File: config.mk
export PLATFORM = ihp-sg13g2
export DESIGN_NAME = retire_unit_flat
export DESIGN_NICKNAME = d
export VERILOG_FILES = /design/src/rtl/retire_unit_pkg.sv /design/src/rtl/retire_unit_if.sv /design/src/rtl/retire_unit_select.sv /design/src/rtl/retire_unit.sv /design/src/flat_wrapper.sv
export SDC_FILE = /design/constraint.sdc
export NUM_CORES = 1
export LEC_CHECK = 0
export CORE_ASPECT_RATIO = 1.4
export CORE_MARGIN = 20
export CORE_UTILIZATION = 45
export DETAILED_ROUTE_END_ITERATION = 7
export DONT_BUFFER_PORTS = 1
export MAX_ROUTING_LAYER = Metal4
export PLACE_DENSITY = 0.64
export SYNTH_ARGS = -nofsm -noshare
export SYNTH_HDL_FRONTEND = slang
export SYNTH_SLANG_ARGS = --single-unit
export TNS_END_PERCENT = 5
File: constraint.sdc
create_clock -name clock -period 2.91 [get_ports clock]
set_clock_uncertainty 0.2 [all_clocks]
set_input_delay 0.291 -clock clock [delete_from_list [all_inputs] [get_ports clock]]
set_output_delay 0.291 -clock clock [all_outputs]
set_load 0.01 [all_outputs]
File: src/rtl/retire_unit_pkg.sv
// Shared types for the in-order commit stage: ROB entry layout and retire FSM states.
package retire_unit_pkg;

    typedef struct packed {
        logic        dest_reg_valid;
        logic [4:0]  dest_reg;
        logic [31:0] result_lo;
        logic        mispredict;
        logic [31:0] target_pc;
        logic        halt;
    } rob_entry_t;

    typedef enum logic [1:0] {
        RUN,
        BDS_WAIT,
        HALT
    } retire_state_t;

endpackage

File: src/rtl/retire_unit_if.sv
// ROB <-> retire handshake: head slots in, consume/flush back to the ROB.
interface retire_unit_if #(
    parameter int unsigned DEPTH     = 16,
    parameter int unsigned EXT_COUNT = 4
);
    import retire_unit_pkg::*;

    localparam int unsigned DEPTHLOG2    = $clog2(DEPTH);
    localparam int unsigned EXTCOUNTLOG2 = $clog2(EXT_COUNT);

    rob_entry_t [EXT_COUNT-1:0] slot_data;
    logic [EXT_COUNT-1:0]       slot_valid;
    logic                       rob_empty;
    logic                       consume;
    logic [EXTCOUNTLOG2-1:0]    consume_count;
    logic                       flush;
    logic [DEPTHLOG2-1:0]       flush_idx;

    modport master (
        output slot_data, slot_valid, rob_empty,
        input  consume, consume_count, flush, flush_idx
    );

    modport slave (
        input  slot_data, slot_valid, rob_empty,
        output consume, consume_count, flush, flush_idx
    );

endinterface

File: src/rtl/retire_unit_select.sv
// Combinational retire-group selection: prefix length, truncation slot and
// per-slot regfile write enables with same-register suppression.
module retire_select
    import retire_unit_pkg::*;
#(
    parameter int unsigned EXT_COUNT = 4,
    parameter int unsigned IDXW      = $clog2(EXT_COUNT)
) (
    input  rob_entry_t [EXT_COUNT-1:0] slot_data,
    input  logic [EXT_COUNT-1:0]       slot_valid,
    input  logic                       rob_empty,
    input  logic                       active,
    input  logic                       bds_mode,
    output logic [IDXW:0]              n,
    output logic [IDXW-1:0]            last_idx,
    output logic                       mispredict,
    output logic                       halt,
    output logic [31:0]                target_pc,
    output logic [EXT_COUNT-1:0]       wr_mask
);
    localparam int unsigned CW = IDXW + 1;

    logic                 stop;
    logic [EXT_COUNT-1:0] raw_en;

    always_comb begin
        n          = '0;
        last_idx   = '0;
        mispredict = 1'b0;
        halt       = 1'b0;
        target_pc  = '0;
        stop       = 1'b0;
        for (int unsigned i = 0; i < EXT_COUNT; i++) begin
            if (!stop) begin
                if (active && !rob_empty && slot_valid[i] && (!bds_mode || i == 0)) begin
                    n        = CW'(i + 1);
                    last_idx = IDXW'(i);
                    // The delay slot never re-triggers a redirect.
                    if (slot_data[i].mispredict && !bds_mode) begin
                        mispredict = 1'b1;
                        target_pc  = slot_data[i].target_pc;
                        stop       = 1'b1;
                    end
                    if (slot_data[i].halt) begin
                        halt = 1'b1;
                        stop = 1'b1;
                    end
                end else begin
                    stop = 1'b1;
                end
            end
        end
    end

    always_comb begin
        raw_en = '0;
        for (int unsigned i = 0; i < EXT_COUNT; i++) begin
            raw_en[i] = (i < 32'(n)) && slot_data[i].dest_reg_valid && (slot_data[i].dest_reg != '0);
        end
        wr_mask = raw_en;
        // Youngest writer of a register wins; older ones in the group are dropped.
        for (int unsigned i = 0; i < EXT_COUNT; i++) begin
            for (int unsigned k = i + 1; k < EXT_COUNT; k++) begin
                if (raw_en[k] && slot_data[k].dest_reg == slot_data[i].dest_reg) begin
                    wr_mask[i] = 1'b0;
                end
            end
        end
    end

endmodule

File: src/rtl/retire_unit.sv
// In-order commit stage: retires the valid ROB head prefix, flushes on mispredict,
// halts on halt. Optional performance counters under `RETIRE_PERF_EN.
module retire_unit
    import retire_unit_pkg::*;
#(
    parameter int unsigned DEPTH        = 16,
    parameter int unsigned EXT_COUNT    = 4,
    parameter int unsigned DEPTHLOG2    = $clog2(DEPTH),
    parameter int unsigned EXTCOUNTLOG2 = $clog2(EXT_COUNT)
) (
    input  logic                       clock,
    input  logic                       reset,
    retire_unit_if.slave               rob,
    output logic                       redirect_valid,
    output logic [31:0]                redirect_pc,
    output logic [EXT_COUNT-1:0]       rf_wr_en,
    output logic [EXT_COUNT-1:0][4:0]  rf_wr_addr,
    output logic [EXT_COUNT-1:0][31:0] rf_wr_data,
    output logic                       halted,
    output logic [31:0]                perf_retired,
    output logic [15:0]                perf_flushes
);
    retire_state_t             state, state_next;
    logic [DEPTHLOG2-1:0]      head_idx;
    logic [EXTCOUNTLOG2:0]     n;
    logic [EXTCOUNTLOG2-1:0]   last_idx;
    logic                      sel_mispredict, sel_halt;
    logic [31:0]               sel_target;
    logic [EXT_COUNT-1:0]      wr_mask;
    logic                      sel_active, sel_bds;

    assign sel_active = (state != HALT);
    assign sel_bds    = (state == BDS_WAIT);

    retire_select #(.EXT_COUNT(EXT_COUNT)) u_select (
        .slot_data  (rob.slot_data),
        .slot_valid (rob.slot_valid),
        .rob_empty  (rob.rob_empty),
        .active     (sel_active),
        .bds_mode   (sel_bds),
        .n          (n),
        .last_idx   (last_idx),
        .mispredict (sel_mispredict),
        .halt       (sel_halt),
        .target_pc  (sel_target),
        .wr_mask    (wr_mask)
    );

    always_comb begin
        state_next        = state;
        rob.consume       = (n != '0);
        rob.consume_count = EXTCOUNTLOG2'(n - 1'b1);
        rob.flush         = sel_mispredict;
        rob.flush_idx     = head_idx + DEPTHLOG2'(last_idx);
        case (state)
            RUN: begin
                if (sel_halt)            state_next = HALT;
                else if (sel_mispredict) state_next = BDS_WAIT;
            end
            BDS_WAIT: begin
                if (n != '0) state_next = sel_halt ? HALT : RUN;
            end
            HALT:    state_next = HALT;
            default: state_next = RUN;
        endcase
    end

    assign halted = (state == HALT);

    always_ff @(posedge clock) begin
        if (reset) begin
            state          <= RUN;
            head_idx       <= '0;
            rf_wr_en       <= '0;
            rf_wr_addr     <= '0;
            rf_wr_data     <= '0;
            redirect_valid <= 1'b0;
            redirect_pc    <= '0;
        end else begin
            state          <= state_next;
            head_idx       <= head_idx + DEPTHLOG2'(n);
            rf_wr_en       <= wr_mask;
            redirect_valid <= sel_mispredict;
            if (sel_mispredict) redirect_pc <= sel_target;
            for (int unsigned i = 0; i < EXT_COUNT; i++) begin
                rf_wr_addr[i] <= rob.slot_data[i].dest_reg;
                rf_wr_data[i] <= rob.slot_data[i].result_lo;
            end
        end
    end

`ifdef RETIRE_PERF_EN
    logic [31:0] retired_q;
    logic [15:0] flushes_q;

    always_ff @(posedge clock) begin
        if (reset) begin
            retired_q <= '0;
            flushes_q <= '0;
        end else begin
            retired_q <= retired_q + 32'(n);
            flushes_q <= flushes_q + 16'(sel_mispredict);
        end
    end

    assign perf_retired = retired_q;
    assign perf_flushes = flushes_q;
`else
    assign perf_retired = '0;
    assign perf_flushes = '0;
`endif

endmodule
File: src/flat_wrapper.sv
// flat-port wrapper written by rule: the top's interface ports become plain ports
module retire_unit_flat import retire_unit_pkg::*;
#(
    parameter int unsigned DEPTH        = 16,
    parameter int unsigned EXT_COUNT    = 4,
    parameter int unsigned DEPTHLOG2    = $clog2(DEPTH),
    parameter int unsigned EXTCOUNTLOG2 = $clog2(EXT_COUNT)
)
  (clock, reset, redirect_valid, redirect_pc, rf_wr_en, rf_wr_addr, rf_wr_data, halted, perf_retired, perf_flushes, rob_slot_data, rob_slot_valid, rob_rob_empty, rob_consume, rob_consume_count, rob_flush, rob_flush_idx);
  retire_unit_if #(.DEPTH(DEPTH), .EXT_COUNT(EXT_COUNT)) rob_i ();
  input  logic clock;
  input  logic reset;
  output logic redirect_valid;
  output logic [31:0] redirect_pc;
  output logic [EXT_COUNT-1:0] rf_wr_en;
  output logic [EXT_COUNT-1:0][4:0] rf_wr_addr;
  output logic [EXT_COUNT-1:0][31:0] rf_wr_data;
  output logic halted;
  output logic [31:0] perf_retired;
  output logic [15:0] perf_flushes;
  input wire logic [$bits(rob_i.slot_data)-1:0] rob_slot_data;
  input wire logic [$bits(rob_i.slot_valid)-1:0] rob_slot_valid;
  input wire logic [$bits(rob_i.rob_empty)-1:0] rob_rob_empty;
  output wire logic [$bits(rob_i.consume)-1:0] rob_consume;
  output wire logic [$bits(rob_i.consume_count)-1:0] rob_consume_count;
  output wire logic [$bits(rob_i.flush)-1:0] rob_flush;
  output wire logic [$bits(rob_i.flush_idx)-1:0] rob_flush_idx;
  assign rob_i.slot_data = rob_slot_data;
  assign rob_i.slot_valid = rob_slot_valid;
  assign rob_i.rob_empty = rob_rob_empty;
  assign rob_consume = rob_i.consume;
  assign rob_consume_count = rob_i.consume_count;
  assign rob_flush = rob_i.flush;
  assign rob_flush_idx = rob_i.flush_idx;
  retire_unit #(.DEPTH(DEPTH), .EXT_COUNT(EXT_COUNT), .DEPTHLOG2(DEPTHLOG2), .EXTCOUNTLOG2(EXTCOUNTLOG2)) u_core (.clock(clock), .reset(reset), .rob(rob_i), .redirect_valid(redirect_valid), .redirect_pc(redirect_pc), .rf_wr_en(rf_wr_en), .rf_wr_addr(rf_wr_addr), .rf_wr_data(rf_wr_data), .halted(halted), .perf_retired(perf_retired), .perf_flushes(perf_flushes));
endmodule
# Word level (Yosys, flattened, before mapping)
# Index checks and enable logic that the tools add are counted.
[word_totals]
register_bits = 191
out_inout_bits = 242
[classes]
n_addsub = 3
order_cmp = 4
reduce_logical = 38
n_mux = 61
n_eq_ne = 11
[op_table]
columns = ["operator", "count"]
rows = [
  ["2-to-1 mux 32 bit", 11],
  ["2-to-1 mux 1 bit", 35],
  ["== test 5 bit", 6],
  ["logical AND 1 bit", 26],
  ["2-to-1 mux 2 bit", 10],
  ["nonzero test 5 bit", 4],
  ["2-to-1 mux 3 bit", 4],
  ["< comparator 1 x 3 -> 1 bit, first input constant", 2],
  ["< comparator 2 x 3 -> 1 bit, first input constant", 2],
  ["one-hot mux 2 bit (3 select lines)", 1],
  ["adder 4 x 2 -> 4 bit", 1],
  ["adder 4 x 3 -> 4 bit", 1],
  ["inequality test 2 bit, second input constant", 2],
  ["OR reduction 4 bit", 1],
  ["inequality test 3 x 1 -> 1 bit, second input constant", 1],
  ["nonzero test 3 bit", 1],
  ["OR reduction 3 bit", 1],
  ["== test 2 x 1 -> 1 bit, second input constant", 1],
  ["== test 2 bit, second input constant", 1],
  ["logical NOT 1 bit", 2],
  ["logical NOT 2 bit", 1],
  ["AND reduction 2 bit", 1],
  ["OR reduction 2 bit", 1],
  ["subtractor 2 x 1 -> 2 bit, second input constant", 1],
]

# Longest topological paths before layout
# Gate-level depths: netlist of the first run.
[logic_depth]
depth_word = 17
ltp_mapped = 12
ltp_nobuf = 8

# Hierarchy
# Synthesis of the first run repeated with hierarchy kept, for this count alone.
[unflattened]
cells_unflattened = 798
hier_area_um2 = 15067.3
[modules_own_cells]
columns = ["mod", "cells_each", "seq_area_each_um2", "area_each_um2", "n_inst"]
rows = [
  ["retire_unit", 563, 9356.9, 12604.6, 1],
  ["retire_select", 235, 0.0, 2462.7, 1],
]

# Worst setup path before layout of the first run
# OpenSTA, ideal clock, no wires.
[synth_path]
path_type = "input -> output"
start = "in rob_rob_empty"
end = "out rob_flush_idx[3]"
path_stages = 8
n_path_buf = 2
required_time_ps = 2419
arrival_ps = 1299
path_slack_ps = 1120
path_cell_list = "buf_1 > or3_1 > buf_2 > nor2_2 > nand3_1 > o21ai_1 > nand3_1 > xnor2_1"
[synth_via]
elab_chain_cells = 11
[synth_rtl]
columns = ["element", "line", "rtl"]
rows = [
  ["start, declared", "flat_wrapper.sv:23", "input wire logic [$bits(rob_i.rob_empty)-1:0] rob_rob_empty;"],
  ["logical NOT 1 bit *", "retire_unit_select.sv:35", "if (active && !rob_empty && slot_valid[i] && (!bds_mode || i == 0)) begin"],
  ["logical AND 1 bit *", "retire_unit_select.sv:35", ""],
  ["logical AND 1 bit (2 in series)", "retire_unit_select.sv:35", ""],
  ["2-to-1 mux 1 bit", "retire_unit_select.sv:35", ""],
  ["2-to-1 mux 1 bit", "retire_unit_select.sv:34", "if (!stop) begin"],
  ["2-to-1 mux 2 bit", "retire_unit_select.sv:35", ""],
  ["2-to-1 mux 2 bit", "retire_unit_select.sv:34", ""],
  ["2-to-1 mux 2 bit", "retire_unit_select.sv:35", ""],
  ["2-to-1 mux 2 bit *", "retire_unit_select.sv:34", ""],
  ["adder 4 x 2 -> 4 bit *", "retire_unit.sv:54", "rob.flush_idx = head_idx + DEPTHLOG2'(last_idx);"],
  ["end, declared", "flat_wrapper.sv:27", "output wire logic [$bits(rob_i.flush_idx)-1:0] rob_flush_idx;"],
]
# Every way passes the cells marked *; elsewhere a longest branch is shown, timed or not.

# Worst setup path in the final report of the first run
[layout_path]
start = "reg u_core.state[1]"
end = "reg u_core.redirect_pc[28]"
[layout_via]
elab_chain_cells = 14
[layout_rtl]
columns = ["element", "line", "rtl"]
rows = [
  ["start, declared", "retire_unit.sv:23", "retire_state_t state, state_next;"],
  ["start signal, assigned", "retire_unit.sv:80", "state <= state_next;"],
  ["== test 2 x 1 -> 1 bit", "retire_unit.sv:33", "assign sel_bds = (state == BDS_WAIT);"],
  ["logical NOT 1 bit", "retire_unit_select.sv:35, retire_unit_select.sv:39", ""],
  ["logical AND 1 bit", "retire_unit_select.sv:39", "if (slot_data[i].mispredict && !bds_mode) begin"],
  ["2-to-1 mux 32 bit / 2-to-1 mux 1 bit (equally long branches)", "retire_unit_select.sv:39", ""],
  ["2-to-1 mux 32 bit / 2-to-1 mux 1 bit (equally long branches)", "retire_unit_select.sv:35", ""],
  ["2-to-1 mux 32 bit / 2-to-1 mux 1 bit (equally long branches)", "retire_unit_select.sv:39", ""],
  ["2-to-1 mux 32 bit / 2-to-1 mux 1 bit (equally long branches)", "retire_unit_select.sv:35", ""],
  ["2-to-1 mux 32 bit / 2-to-1 mux 1 bit (equally long branches)", "retire_unit_select.sv:34", ""],
  ["2-to-1 mux 32 bit / 2-to-1 mux 1 bit (equally long branches)", "retire_unit_select.sv:39", ""],
  ["2-to-1 mux 32 bit / 2-to-1 mux 1 bit (equally long branches)", "retire_unit_select.sv:35", ""],
  ["2-to-1 mux 32 bit / 2-to-1 mux 1 bit (equally long branches)", "retire_unit_select.sv:34", ""],
  ["2-to-1 mux 32 bit / 2-to-1 mux 1 bit (equally long branches)", "retire_unit_select.sv:39", ""],
  ["2-to-1 mux 32 bit / 2-to-1 mux 1 bit (equally long branches)", "retire_unit_select.sv:35", ""],
  ["2-to-1 mux 32 bit / 2-to-1 mux 1 bit (equally long branches)", "retire_unit_select.sv:34", ""],
  ["end signal, assigned", "retire_unit.sv:84", "if (sel_mispredict) redirect_pc <= sel_target;"],
  ["end, declared", "retire_unit.sv:15", "output logic [31:0] redirect_pc,"],
]
# Parallel ways exist; a longest one is shown, timed or not.
# A chain may end at the register's enable or synchronous reset.

==> results by group, run 1 <==
Critical path
  • Crit path max fanout: 8
  • Crit path DAT: 2.73 ns
  • Crit end category: flip-flop
  • Worst r2r dst: u_core.redirect_pc[28]
  • Setup CP Type: flip-flop to flip-flop
  • R2r startpoint: u_core.state[1]
  • Worst Reg-to-Reg Cells: 11
  • R2r setup slk: 0.21 ns
  • CP required: 2.94 ns
  • Startpoint types: flip-flop

Detailed routing
  • Final ANT Viol Nets: 0
  • Initial DRC Count: 476
  • Vias per cell: 5.56
  • Drt total wl: 50,000 um
  • Routed length per placed instance: 38.6 um
  • Vias: 7,202
  • DRT Pass-1 Iters: 5
  • Remaining DRCs: 0

Layout
  • Fillcell total: 1,190
  • Most frequent cells in the layout: dlygate4sd3_1 (331), dfrbpq_1 (191), tiehi (191)
  • Reg area: 0.00936 mm^2
  • Share of layout cells above drive strength 1: 4.17%
  • Commonest non-fill, non-tap cell in the layout: dlygate4sd3_1
  • Fin area: 0.0227 mm^2
  • Fin nets: 1,591
  • Syn-to-layout area delta: 53.8%
  • Diode count: 0
  • Area of the multi-input gates: 0.00446 mm^2

STA
  • Final Max Tran Viols: 0
  • Worst Tran Pin Value: 0.661 ns
  • Total Neg Setup Slack: 0 ns
  • RSZ-0062 raised after global routing: no
  • Fin crit share: 92.7%
  • Final hold violation count: 44
  • Tmin final: 2.70 ns
  • Max-fanout violation count: 2
  • Setup-failing EPs final: 0
  • Slew headroom: 73.6%
  • Worst hold slack: -0.147 ns
  • Fmax: 371 MHz

Clock tree
  • Post-CTS Setup Bufs: 0
  • CTS tree: built
  • H-tree depth: 5
  • Clock Tree Root: buf_8
  • Worst skew pair latency: 0.37 ns
  • CTS Sinks: 191
  • Clock Path Buffers: 3
  • Clock slew at reported path FFs: 0.03 ns
  • Cts repair resizes: 0
  • CTS buffer count: 49

Power and ir drop
  • Pwr dens: 299 mW/mm^2
  • LEAKAGE: 812 nW
  • Worst vdd ir: 0.00218 V

Synthesis
  • Synth Cell Area: 0.0147 mm^2
  • Synth cell types: 33
  • Ys Warns: 1
  • Synth Register Bits: 191
  • Synth Flop Type: dfrbpq_1
  • Mapped Cells: 757
  • Avg Cell Area, Syn: 19.5 um^2
  • Sequential share of the synthesized area: 63.5%

Place
  • Routability cong.: 0.915
  • Post-DP Area: 0.0158 mm^2
  • Post-DP HPWL: 31,600 um
  • Number of buffers added on ports: 0

GRT
  • First-pass GRT wire length: 61,700 um
  • Vias in the first global route: 6,582
  • GRT Overall Usage: 16.5%
  • Initial antenna violation count: 1
  • Largest net degree at the start of global routing: 192
  • Overflow after GRT: 0

Worst hold path
  • Min-Delay Endpoint: u_core.rf_wr_addr[18]
  • Worst Hold Path Cells: 1
  • HP Start: reset
  • Hold crit path type: primary input to flip-flop

Floorplanning
  • Die area: 0.0490 mm^2
  • # IOs: 537
  • Row Count: 55
  • Height of the chip: 254 um
  • Die X: 193 um
  • Initial Utilization: 46.5%
  • Core Area: 0.0317 mm^2
  • Tapcell count: 0

Flow run
  • Max cap viols: 0

Outcome
  • Failing checks: negative hold slack, max-fanout violations
  • Status: complete, but fails checks
## timing repair
action	in CTS	in global routing
hold buffers	194	137
endpoints found under the setup margin	0	0
endpoints found under the hold margin	191	90
## area by class of cell
cell class / instances / share of cell area, %
Sequential cell: 191 / 41.3
Timing Repair Buffer: 354 / 24.6
Multi-Input combinational cell: 453 / 19.7
Tie cell: 239 / 7.65
Clock buffer: 49 / 6.63
Inverter: 8 / 0.192
Clock inverter: 1 / 0.0240
## sequential cells by signal (all words and copies together), names as in the netlist
name                   flops
u_core.head_idx            4
u_core.redirect_valid      1
u_core.state               2
u_core.rf_wr_data        128
u_core.rf_wr_addr         20
u_core.redirect_pc        32
u_core.rf_wr_en            4
## report_power, final
group          internal (mW)  switching [mW]
combinational          0.333           0.180
sequential              3.68          0.0873
clock                   1.63           0.867
total                   5.65            1.13
## synthesized netlist by cell type (3+ instances only)
master	instances	area share (%)
or4_1	4	0.39
o21ai_1	8	0.49
or2_1	5	0.31
buf_1	90	4.4
xor2_1	17	1.7
buf_8	6	0.96
inv_1	8	0.30
nor3_1	10	0.62
a22oi_1	35	2.6
xnor2_1	23	2.3
nand3_1	11	0.68
a21oi_1	5	0.31
nand2_1	76	3.7
nor2_1	42	2.1
nor2b_1	153	9.4
nand2b_1	7	0.43
a221oi_1	36	3.5
buf_2	6	0.37
dfrbpq_1	191	63
nand4_1	6	0.44
nor4_1	3	0.22
and2_1	3	0.18
## layer usage
| metal | vias to the layer above | GRT usage [%] | wire [um] |
|---|---|---|---|
| Metal1 | 3457 | - | - |
| Metal2 | 3485 | 28.8 | 24900 |
| Metal3 | 260 | 19.6 | 23000 |
| Metal4 | 0 | 0.348 | 2060 |
| Metal5 | - | - | 0 |
## per-stage QoR
step	hold WS (ns)	utilization (%)	power [mW]	std cells	setup WS, ns
finish	-0.147	71.5	6.78	1295	0.213
floorplan	0.119	-	3.97	994	1.12
global placement	0.140	49.7	3.98	914	0.754
detailed placement	0.138	49.7	3.98	914	0.678
CTS	-0.213	64.4	6.58	1158	0.432
global route	-0.0454	71.5	6.96	1295	0.0326
## critical path: stages, from the launching register on
cell           delay (ns)
dfrbpq_1             0.20
buf_1                0.14
xor2_1               0.25
or3_1                0.21
nor2_2               0.10
and3_2               0.17
nor4_2               0.29
buf_1                0.21
buf_1                0.20
a221oi_1             0.12
dlygate4sd3_1        0.42
nor2_1               0.06
## how the worst max path moves through the flow
stage	startpoint	endpoint	cells after the start
floorplan	rob_rob_empty	rob_flush_idx[3]	8
global placement	u_core.state[1]	u_core.redirect_pc[2]	10
detailed placement	u_core.state[1]	u_core.redirect_pc[3]	10
CTS	u_core.state[1]	rob_flush_idx[3]	8
global route	u_core.state[1]	u_core.redirect_pc[4]	11
finish	u_core.state[1]	u_core.redirect_pc[28]	11
## logic make-up (layout without fill, tap and decap cells)
group,after synthesis,after routing,share of synthesized area [%]
and+or+nand+nor,328,328,19.3
DFF,191,191,63.5
buffers and inverters,111,412,6.15
AOI/OAI and AO/OA,85,85,7.01
xor gates and xnor gates,40,40,3.94
other,2,239,0.0985
Note: power is estimated with default switching activity, not from simulation.
==> run 2: changes to the inputs <==
--- a/config.mk
+++ b/config.mk
@@ -5,13 +5,15 @@
 export SDC_FILE = /design/constraint.sdc
 export NUM_CORES = 1
 export LEC_CHECK = 0
+export ABC_AREA = 1
+export ABC_CLOCK_PERIOD_IN_PS = 2300
 export CORE_ASPECT_RATIO = 1.4
 export CORE_MARGIN = 20
 export CORE_UTILIZATION = 45
 export DETAILED_ROUTE_END_ITERATION = 7
 export DONT_BUFFER_PORTS = 1
 export MAX_ROUTING_LAYER = Metal4
-export PLACE_DENSITY = 0.64
+export PLACE_DENSITY = 0.66
 export SYNTH_ARGS = -nofsm -noshare
 export SYNTH_HDL_FRONTEND = slang
 export SYNTH_SLANG_ARGS = --single-unit
==> constraint.sdc (replaced) <==
create_clock -name clock -period 2.3 [get_ports clock]
set_clock_uncertainty 0.2 [all_clocks]
set_input_delay 0.23 -clock clock [delete_from_list [all_inputs] [get_ports clock]]
set_output_delay 0.23 -clock clock [all_outputs]
set_load 0.01 [all_outputs]
==> results by group, run 2 <==
STA
  • Final Max Tran Viols: 0 (unchanged)
  • Tmin final: 2.29 ns (-0.411 ns)
  • RSZ-0062 raised after global routing: yes
  • Fmax: 438 MHz (+18%)
  • Worst hold slack: -0.0278 ns (+0.119 ns)
  • Final hold violation count: 2 (-95%)
  • Worst Tran Pin Value: 0.466 ns (-0.195 ns)
  • Slew headroom: 81.4% (+7.8 points)
  • Total Neg Setup Slack: 0 ns (unchanged)
  • Fin crit share: 99.4% (+6.7 points)
  • Setup-failing EPs final: 0 (unchanged)
  • Max-fanout violation count: 3 (+1)

Floorplanning
  • Row Count: 56 (+1.8%)
  • Initial Utilization: 46.2% (-0.23 points)
  • Die X: 195 um (+0.90%)
  • Tapcell count: 0 (unchanged)
  • Height of the chip: 257 um (+0.95%)
  • # IOs: 537 (unchanged)
  • Die area: 0.0500 mm^2 (+1.9%)
  • Core Area: 0.0326 mm^2 (+2.8%)

Power and ir drop
  • LEAKAGE: 806 nW (-0.80%)
  • Pwr dens: 362 mW/mm^2 (+21%)
  • Worst vdd ir: 0.00584 V (+170%)

Worst hold path
  • Worst Hold Path Cells: 4 (+3)
  • Hold crit path type: primary input to flip-flop

GRT
  • Largest net degree at the start of global routing: 189 (-1.6%)
  • Metal4 Use GR: 0.610% (+0.26 points)
  • GRT Overall Usage: 16.8% (+0.34 points)
  • First-pass GRT wire length: 63,800 um (+3.4%)
  • Busiest grt layer: Metal2
  • Vias in the first global route: 6,837 (+3.9%)
  • Metal3 usage: 19.8% (+0.20 points)
  • GRT Metal2 Usage: 29.2% (+0.40 points)
  • Initial antenna violation count: 0 (-1)
  • Overflow after GRT: 0 (unchanged)

Outcome
  • Status: complete, but fails checks
  • Failing checks: negative hold slack, max-fanout violations

Critical path
  • Startpoint types: flip-flop
  • WP depth: 12 (+1)
  • Worst Reg-to-Reg Cells: 12 (+1)
  • Crit path max fanout: 8 (unchanged)
  • Number of buffers and inverters on the critical path: 5 (+1)
  • Crit end category: flip-flop
  • Critical path's slowest cell: dlygate4sd3_1
  • Crit-path most repeated cell: buf_1
  • CP max stage delay: 0.41 ns (about the same)
  • Setup CP Type: flip-flop to flip-flop
  • Cell family with most CP delay: buffers and inverters
  • CP cell instances: inv_2 -> nand2_2 -> nand3_1 -> buf_1 -> nor2_2 -> buf_1 -> buf_1 -> nand2_1 -> o21ai_1 -> dlygate4sd3_1 -> a221oi_1 -> a21oi_2
  • CP required: 2.34 ns (-0.60 ns)
  • Crit path DAT: 2.33 ns (-0.40 ns)

Layout
  • Biggest register: u_core.rf_wr_data
  • Max reg flops: 128 (unchanged)
  • Fillcell total: 1,177 (-1.1%)
  • Syn-to-layout area delta: 59.8%
  • Share of layout cells above drive strength 1: 10.6% (+6.4 points)
  • Commonest non-fill, non-tap cell in the layout: dlygate4sd3_1
  • Diode count: 0 (unchanged)
  • Fin nets: 1,685 (+5.9%)
  • Largest registers: u_core.rf_wr_data: 128 flops, u_core.redirect_pc: 32 flops, u_core.rf_wr_addr: 20 flops
  • Most frequent cells in the layout: dlygate4sd3_1 (380), tiehi (191), dfrbpq_1 (189)
  • Finished Layout Cells: 1,389 (+7.3%)

Clock tree
  • Clock Path Buffers: 3 (unchanged)
  • Worst skew pair latency: 0.37 ns (about the same)
  • CTS buffer count: 49 (unchanged)
  • CTS Sinks: 191 (unchanged)
  • H-tree depth: 5 (unchanged)
  • Clock slew at reported path FFs: 0.03 ns (about the same)
  • CTS tree: built
  • Clock Tree Root: buf_8

Detailed routing
  • Drt total wl: 55,200 um (+10%)
  • Routed length per placed instance: 39.7 um (+2.8%)
  • Vias per cell: 5.73 (+3.1%)
  • DRT Pass-1 Iters: 5 (unchanged)
  • Initial DRC Count: 559 (+17%)
  • Remaining DRCs: 0 (unchanged)
  • Vias: 7,961 (+11%)
  • Final ANT Viol Nets: 0 (unchanged)

Synthesis
  • Ys Warns: 1 (unchanged)
  • Post-synthesis mux area share: 0% (unchanged)
  • Largest family of logic cells by synthesized area: simple AND/OR/NAND/NOR gates
  • Xor/xnor cell area share of the yosys netlist: 3.47% (-0.47 points)
  • Synth top area cells: dfrbpq_1 (62%), nor2b_1 (9.7%), buf_1 (3.8%)
  • Sequential share of the synthesized area: 62.1% (-1.4 points)
  • Synth area leader: dfrbpq_1
  • Avg Cell Area, Syn: 19.5 um^2 (+0.16%)
  • Mapped Cells: 773 (+2.1%)
  • Post-synth top area share: 62.1% (-1.4 points)
  • Synth Cell Area: 0.0151 mm^2 (+2.3%)
  • Simple-Gate Fraction of Synth Area: 17.8% (-1.5 points)
  • Most common cell in the netlist: dfrbpq_1
  • Synth Flop Type: dfrbpq_1
  • Complex-gate fraction of the synthesized area: 9.35% (+2.3 points)
  • Synth Register Bits: 191 (unchanged)
  • Synth cell count leaders: dfrbpq_1 (191), nor2b_1 (161), buf_1 (78)
  • Synth cell types: 33 (unchanged)

Place
  • Placed insts: 947 (+3.6%)
  • Post-DP HPWL: 32,300 um (+2.2%)
  • Number of buffers added on ports: 0 (unchanged)
  • Routability cong.: 0.881 (-3.8%)

Flow run
  • Max cap viols: 0 (unchanged)
run 2: cell types whose count changed in the layout (fill, tap and decap cells not counted), sizes merged, moves of 5 or more:
cell / delta
or2: -5
nand2: -6
a21o: +18
a22oi: -34
a21oi: +35
dlygate4sd3: +49
o21ai: +11
nand2b: -6
buf: +14
nor2: -19
nor2b: +10
inv: +45
run 2: metrics by stage:
step	setup slack, ns	total power, mW	instance area [um^2]	utilization (%)
after floorplan	0.633	5.07	16800	-
after global placement	0.352	5.09	16200	49.7
after detailed placement	0.297	5.10	16200	49.7
after CTS	0.00970	8.37	21000	64.5
after global routing	-0.0654	8.92	24100	73.9
final	0.0144	8.71	24100	73.9
run 2: worst paths after layout:
| check | from | endpoint | slack, ns |
|---|---|---|---|
| max | u_core.state[0] | u_core.redirect_pc[18] | 0.01 |
| min | rob_slot_data[26] | u_core.redirect_pc[25] | -0.03 |
| max reg2reg | u_core.state[0] | u_core.redirect_pc[18] | 0.01 |
| min reg2reg | u_core.head_idx[3] | u_core.head_idx[3] | 0.13 |
run 2: what timing repair did:
item / in CTS / in global routing
endpoints found under the hold margin: 189 / 87
pin swaps: 2 / 4
resized for setup: 0 / 12
endpoints found under the setup margin: 1 / 3
hold buffers: 202 / 179
setup buffers: 2 / 9
run 2: per-layer routing:
layer	wire [um]	vias up	share of wire, %
Metal5	0	-	0
Metal4	3060	0	5.6
Metal3	24900	418	45
Metal2	27200	3937	49
Metal1	-	3606	-
run 2: layout make-up:
| cell class | count | area (um^2) | area share [%] |
|---|---|---|---|
| Tie cell | 239 | 1730 | 7.20 |
| Clock inverter | 1 | 5.44 | 0.0226 |
| Multi-Input combinational cell | 439 | 4660 | 19.4 |
| Clock buffer | 49 | 1500 | 6.24 |
| Timing Repair Buffer | 417 | 6520 | 27.1 |
| Sequential cell | 191 | 9360 | 38.9 |
| Inverter | 53 | 305 | 1.27 |
run 2: report_power, final:
| part | switching [mW] | internal [mW] |
|---|---|---|
| registers | 0.122 | 4.67 |
| logic | 0.298 | 0.472 |
| clock network | 1.09 | 2.07 |
run 2: cell families after synthesis:
| family | after synthesis |
|---|---|
| other cells | 2 |
| xor+xnor | 36 |
| simple gates | 292 |
| buf+inv | 141 |
| flops | 191 |
| compound gates | 111 |
run 2: tightest hold or removal path, cell delays in order:
cell	delay, ns
nor2b_1	0.08
a21o_1	0.07
a221oi_1	0.05
a21oi_2	0.05
==> run 3: changes to the inputs <==
--- a/config.mk
+++ b/config.mk
@@ -5,9 +5,8 @@
 export SDC_FILE = /design/constraint.sdc
 export NUM_CORES = 1
 export LEC_CHECK = 0
-export ABC_AREA = 1
+export ABC_AREA = 0
 export ABC_CLOCK_PERIOD_IN_PS = 2300
-export CORE_ASPECT_RATIO = 1.4
 export CORE_MARGIN = 20
 export CORE_UTILIZATION = 45
 export DETAILED_ROUTE_END_ITERATION = 7
==> results by group, run 3 (synthesis results as in run 1) <==
Outcome
  • Status: complete, but fails checks
  • Failing checks: negative hold slack, max-fanout violations, negative setup slack

Place
  • Post-DP HPWL: 31,600 um (-2.3%)
  • Placed insts: 917 (-3.2%)
  • Routability cong.: 0.921 (+4.6%)
  • Number of buffers added on ports: 0 (unchanged)

STA
  • Max-fanout violation count: 2 (-1)
  • Tmin final: 2.32 ns (+0.0351 ns)
  • Setup-failing EPs final: 1 (+1)
  • Fmax: 431 MHz (-1.5%)
  • Final WS setup: -0.0206 ns (-0.0351 ns)
  • Final hold violation count: 3 (+1)
  • Final Max Tran Viols: 0 (unchanged)
  • Fin crit share: 101% (+1.5 points)
  • Total Neg Setup Slack: -0.0206 ns (-0.0206 ns)
  • Worst hold slack: -0.0263 ns (+0.00152 ns)
  • Slew headroom: 83.4% (+1.9 points)
  • Worst Tran Pin Value: 0.417 ns (-0.0489 ns)

Clock tree
  • Worst skew pair latency: 0.37 ns (about the same)
  • Clock Tree Root: buf_8
  • CTS Sinks: 191 (unchanged)
  • CTS tree: built
  • Clock slew at reported path FFs: 0.03 ns (about the same)
  • H-tree depth: 5 (unchanged)
  • Clock Path Buffers: 3 (unchanged)
  • CTS buffer count: 49 (unchanged)

Critical path
  • CP cell instances: xor2_1 -> buf_1 -> or4_1 -> nor4_2 -> buf_8 -> buf_8 -> a22oi_1 -> nand2_1 -> dlygate4sd3_1 -> a221oi_1 -> nor2_1
  • CP required: 2.35 ns (about the same)
  • Crit end category: flip-flop
  • Number of buffers and inverters on the critical path: 4 (-1)
  • Startpoint types: flip-flop
  • Setup CP Type: flip-flop to flip-flop
  • WP depth: 11 (-1)
  • Cell family with most CP delay: buffers and inverters
  • Crit-path most repeated cell: buf_8
  • Worst Reg-to-Reg Cells: 11 (-1)
  • Crit path DAT: 2.37 ns (+0.04 ns)
  • Critical path's slowest cell: nor4_2
  • CP max stage delay: 0.39 ns (-0.02 ns)
  • Crit path max fanout: 8 (unchanged)

Layout
  • Finished Layout Cells: 1,404 (+1.1%)
  • Diode count: 0 (unchanged)
  • Syn-to-layout area delta: 65.5%
  • Largest registers: u_core.rf_wr_data: 128 flops, u_core.redirect_pc: 32 flops, u_core.rf_wr_addr: 20 flops
  • Commonest non-fill, non-tap cell in the layout: dlygate4sd3_1
  • Max reg flops: 128 (unchanged)
  • Fin nets: 1,700 (+0.89%)
  • Share of layout cells above drive strength 1: 4.91% (-5.7 points)
  • Biggest register: u_core.rf_wr_data
  • Most frequent cells in the layout: dlygate4sd3_1 (419), tiehi (191), dfrbpq_1 (189)

Detailed routing
  • Final ANT Viol Nets: 0 (unchanged)
  • Drt total wl: 56,700 um (+2.8%)
  • Vias: 8,280 (+4.0%)
  • Routed length per placed instance: 40.4 um (+1.7%)
  • Initial DRC Count: 678 (+21%)
  • DRT Pass-1 Iters: 5 (unchanged)
  • Vias per cell: 5.90 (+2.9%)
  • Remaining DRCs: 0 (unchanged)

Floorplanning
  • Die X: 221 um (+14%)
  • Row Count: 47 (-16%)
  • Core Area: 0.0321 mm^2 (-1.7%)
  • Height of the chip: 221 um (-14%)
  • Tapcell count: 0 (unchanged)
  • Initial Utilization: 46.0% (-0.25 points)
  • Die area: 0.0488 mm^2 (-2.2%)
  • # IOs: 537 (unchanged)

GRT
  • Busiest grt layer: Metal2
  • First-pass GRT wire length: 63,700 um (-0.16%)
  • Metal3 usage: 20.5% (+0.65 points)
  • Overflow after GRT: 0 (unchanged)
  • GRT Metal2 Usage: 28.8% (-0.34 points)
  • Vias in the first global route: 7,027 (+2.8%)
  • Largest net degree at the start of global routing: 192 (+1.6%)
  • GRT Overall Usage: 16.9% (+0.065 points)
  • Metal4 Use GR: 0.436% (-0.17 points)
  • Initial antenna violation count: 0 (unchanged)

Worst hold path
  • Worst Hold Path Cells: 5 (+1)
  • Hold crit path type: primary input to flip-flop

Power and ir drop
  • LEAKAGE: 771 nW (-4.4%)
  • Pwr dens: 358 mW/mm^2 (-1.1%)
  • Worst vdd ir: 0.00450 V (-23%)

Flow run
  • Max cap viols: 0 (unchanged)
-- run 3: cell types whose count changed in the layout (fill, tap and decap cells not counted), sizes merged, moves of 6 or more --
| cell | before | now |
|---|---|---|
| dlygate4sd3 | 380 | 419 |
| nor2 | 24 | 43 |
| a21o | 19 | 1 |
| buf | 86 | 93 |
| a21oi | 40 | 5 |
| a22oi | 1 | 35 |
| nand2 | 70 | 76 |
| inv | 54 | 9 |
| o21ai | 19 | 8 |
| nand2b | 1 | 7 |
| nor2b | 163 | 153 |
-- run 3: path summary, 6_finish.rpt --
| path | from | slack [ns] | endpoint |
|---|---|---|---|
| max | u_core.state[0] | -0.02 | u_core.redirect_pc[22] |
| min | rob_slot_data[72] | -0.03 | u_core.state[0] |
| max reg2reg | u_core.state[0] | -0.02 | u_core.redirect_pc[22] |
| min reg2reg | u_core.state[1] | 0.14 | u_core.state[0] |
-- run 3: report_power, final --
group / total [mW] / internal (mW) / switching (mW)
Combinational: 0.782 / 0.501 / 0.281
Sequential: 4.77 / 4.66 / 0.114
Clock: 3.17 / 2.07 / 1.10
Total: 8.73 / 7.23 / 1.50
-- run 3: stage by stage --
| stage | area, um^2 | hold slack (ns) | power, mW | util (%) | worst slack, ns |
|---|---|---|---|---|---|
| 6_report | 24400 | -0.0263 | 8.73 | 76.1 | -0.0206 |
| 5_1_grt | 24400 | -0.0302 | 8.93 | 76.1 | -0.142 |
| 4_1_cts | 20500 | -0.266 | 8.32 | 64.0 | -0.0315 |
| 3_5_place_dp | 15800 | 0.121 | 5.04 | 49.4 | 0.233 |
| 3_3_place_gp | 15800 | 0.121 | 5.04 | 49.4 | 0.301 |
| 2_1_floorplan | 16500 | 0.119 | 5.03 | - | 0.582 |
-- run 3: layout make-up --
cell class	count	area, um^2
fill	1076	7670
clock inverter	1	5.44
clock buffer	49	1500
tie	239	1730
inverter	8	43.5
timing repair buffer	463	7260
sequential	191	9360
multi-input combinational	453	4480
-- run 3: routing by layer --
| layer | routed length, um | up-vias |
|---|---|---|
| Metal2 | 27700 | 4126 |
| Metal3 | 25800 | 478 |
| Metal4 | 3200 | 0 |
| Metal1 | - | 3676 |
| Metal5 | 0 | - |
-- run 3: worst register-to-register path: cells and delay by family, from the launching register on --
| kind | cells | stage delay [ns] |
|---|---|---|
| compound gates | 2 | 0.13 |
| xor+xnor | 1 | 0.14 |
| buf+inv | 4 | 0.77 |
| flops | 1 | 0.22 |
| simple gates | 4 | 0.74 |
-- run 3: what timing repair did --
item,4_1_cts,5_1_grt
pin swaps,2,10
endpoints found under the hold margin,191,94
resized for setup,0,6
setup buffers,1,16
endpoints found under the setup margin,2,4
hold buffers,194,226
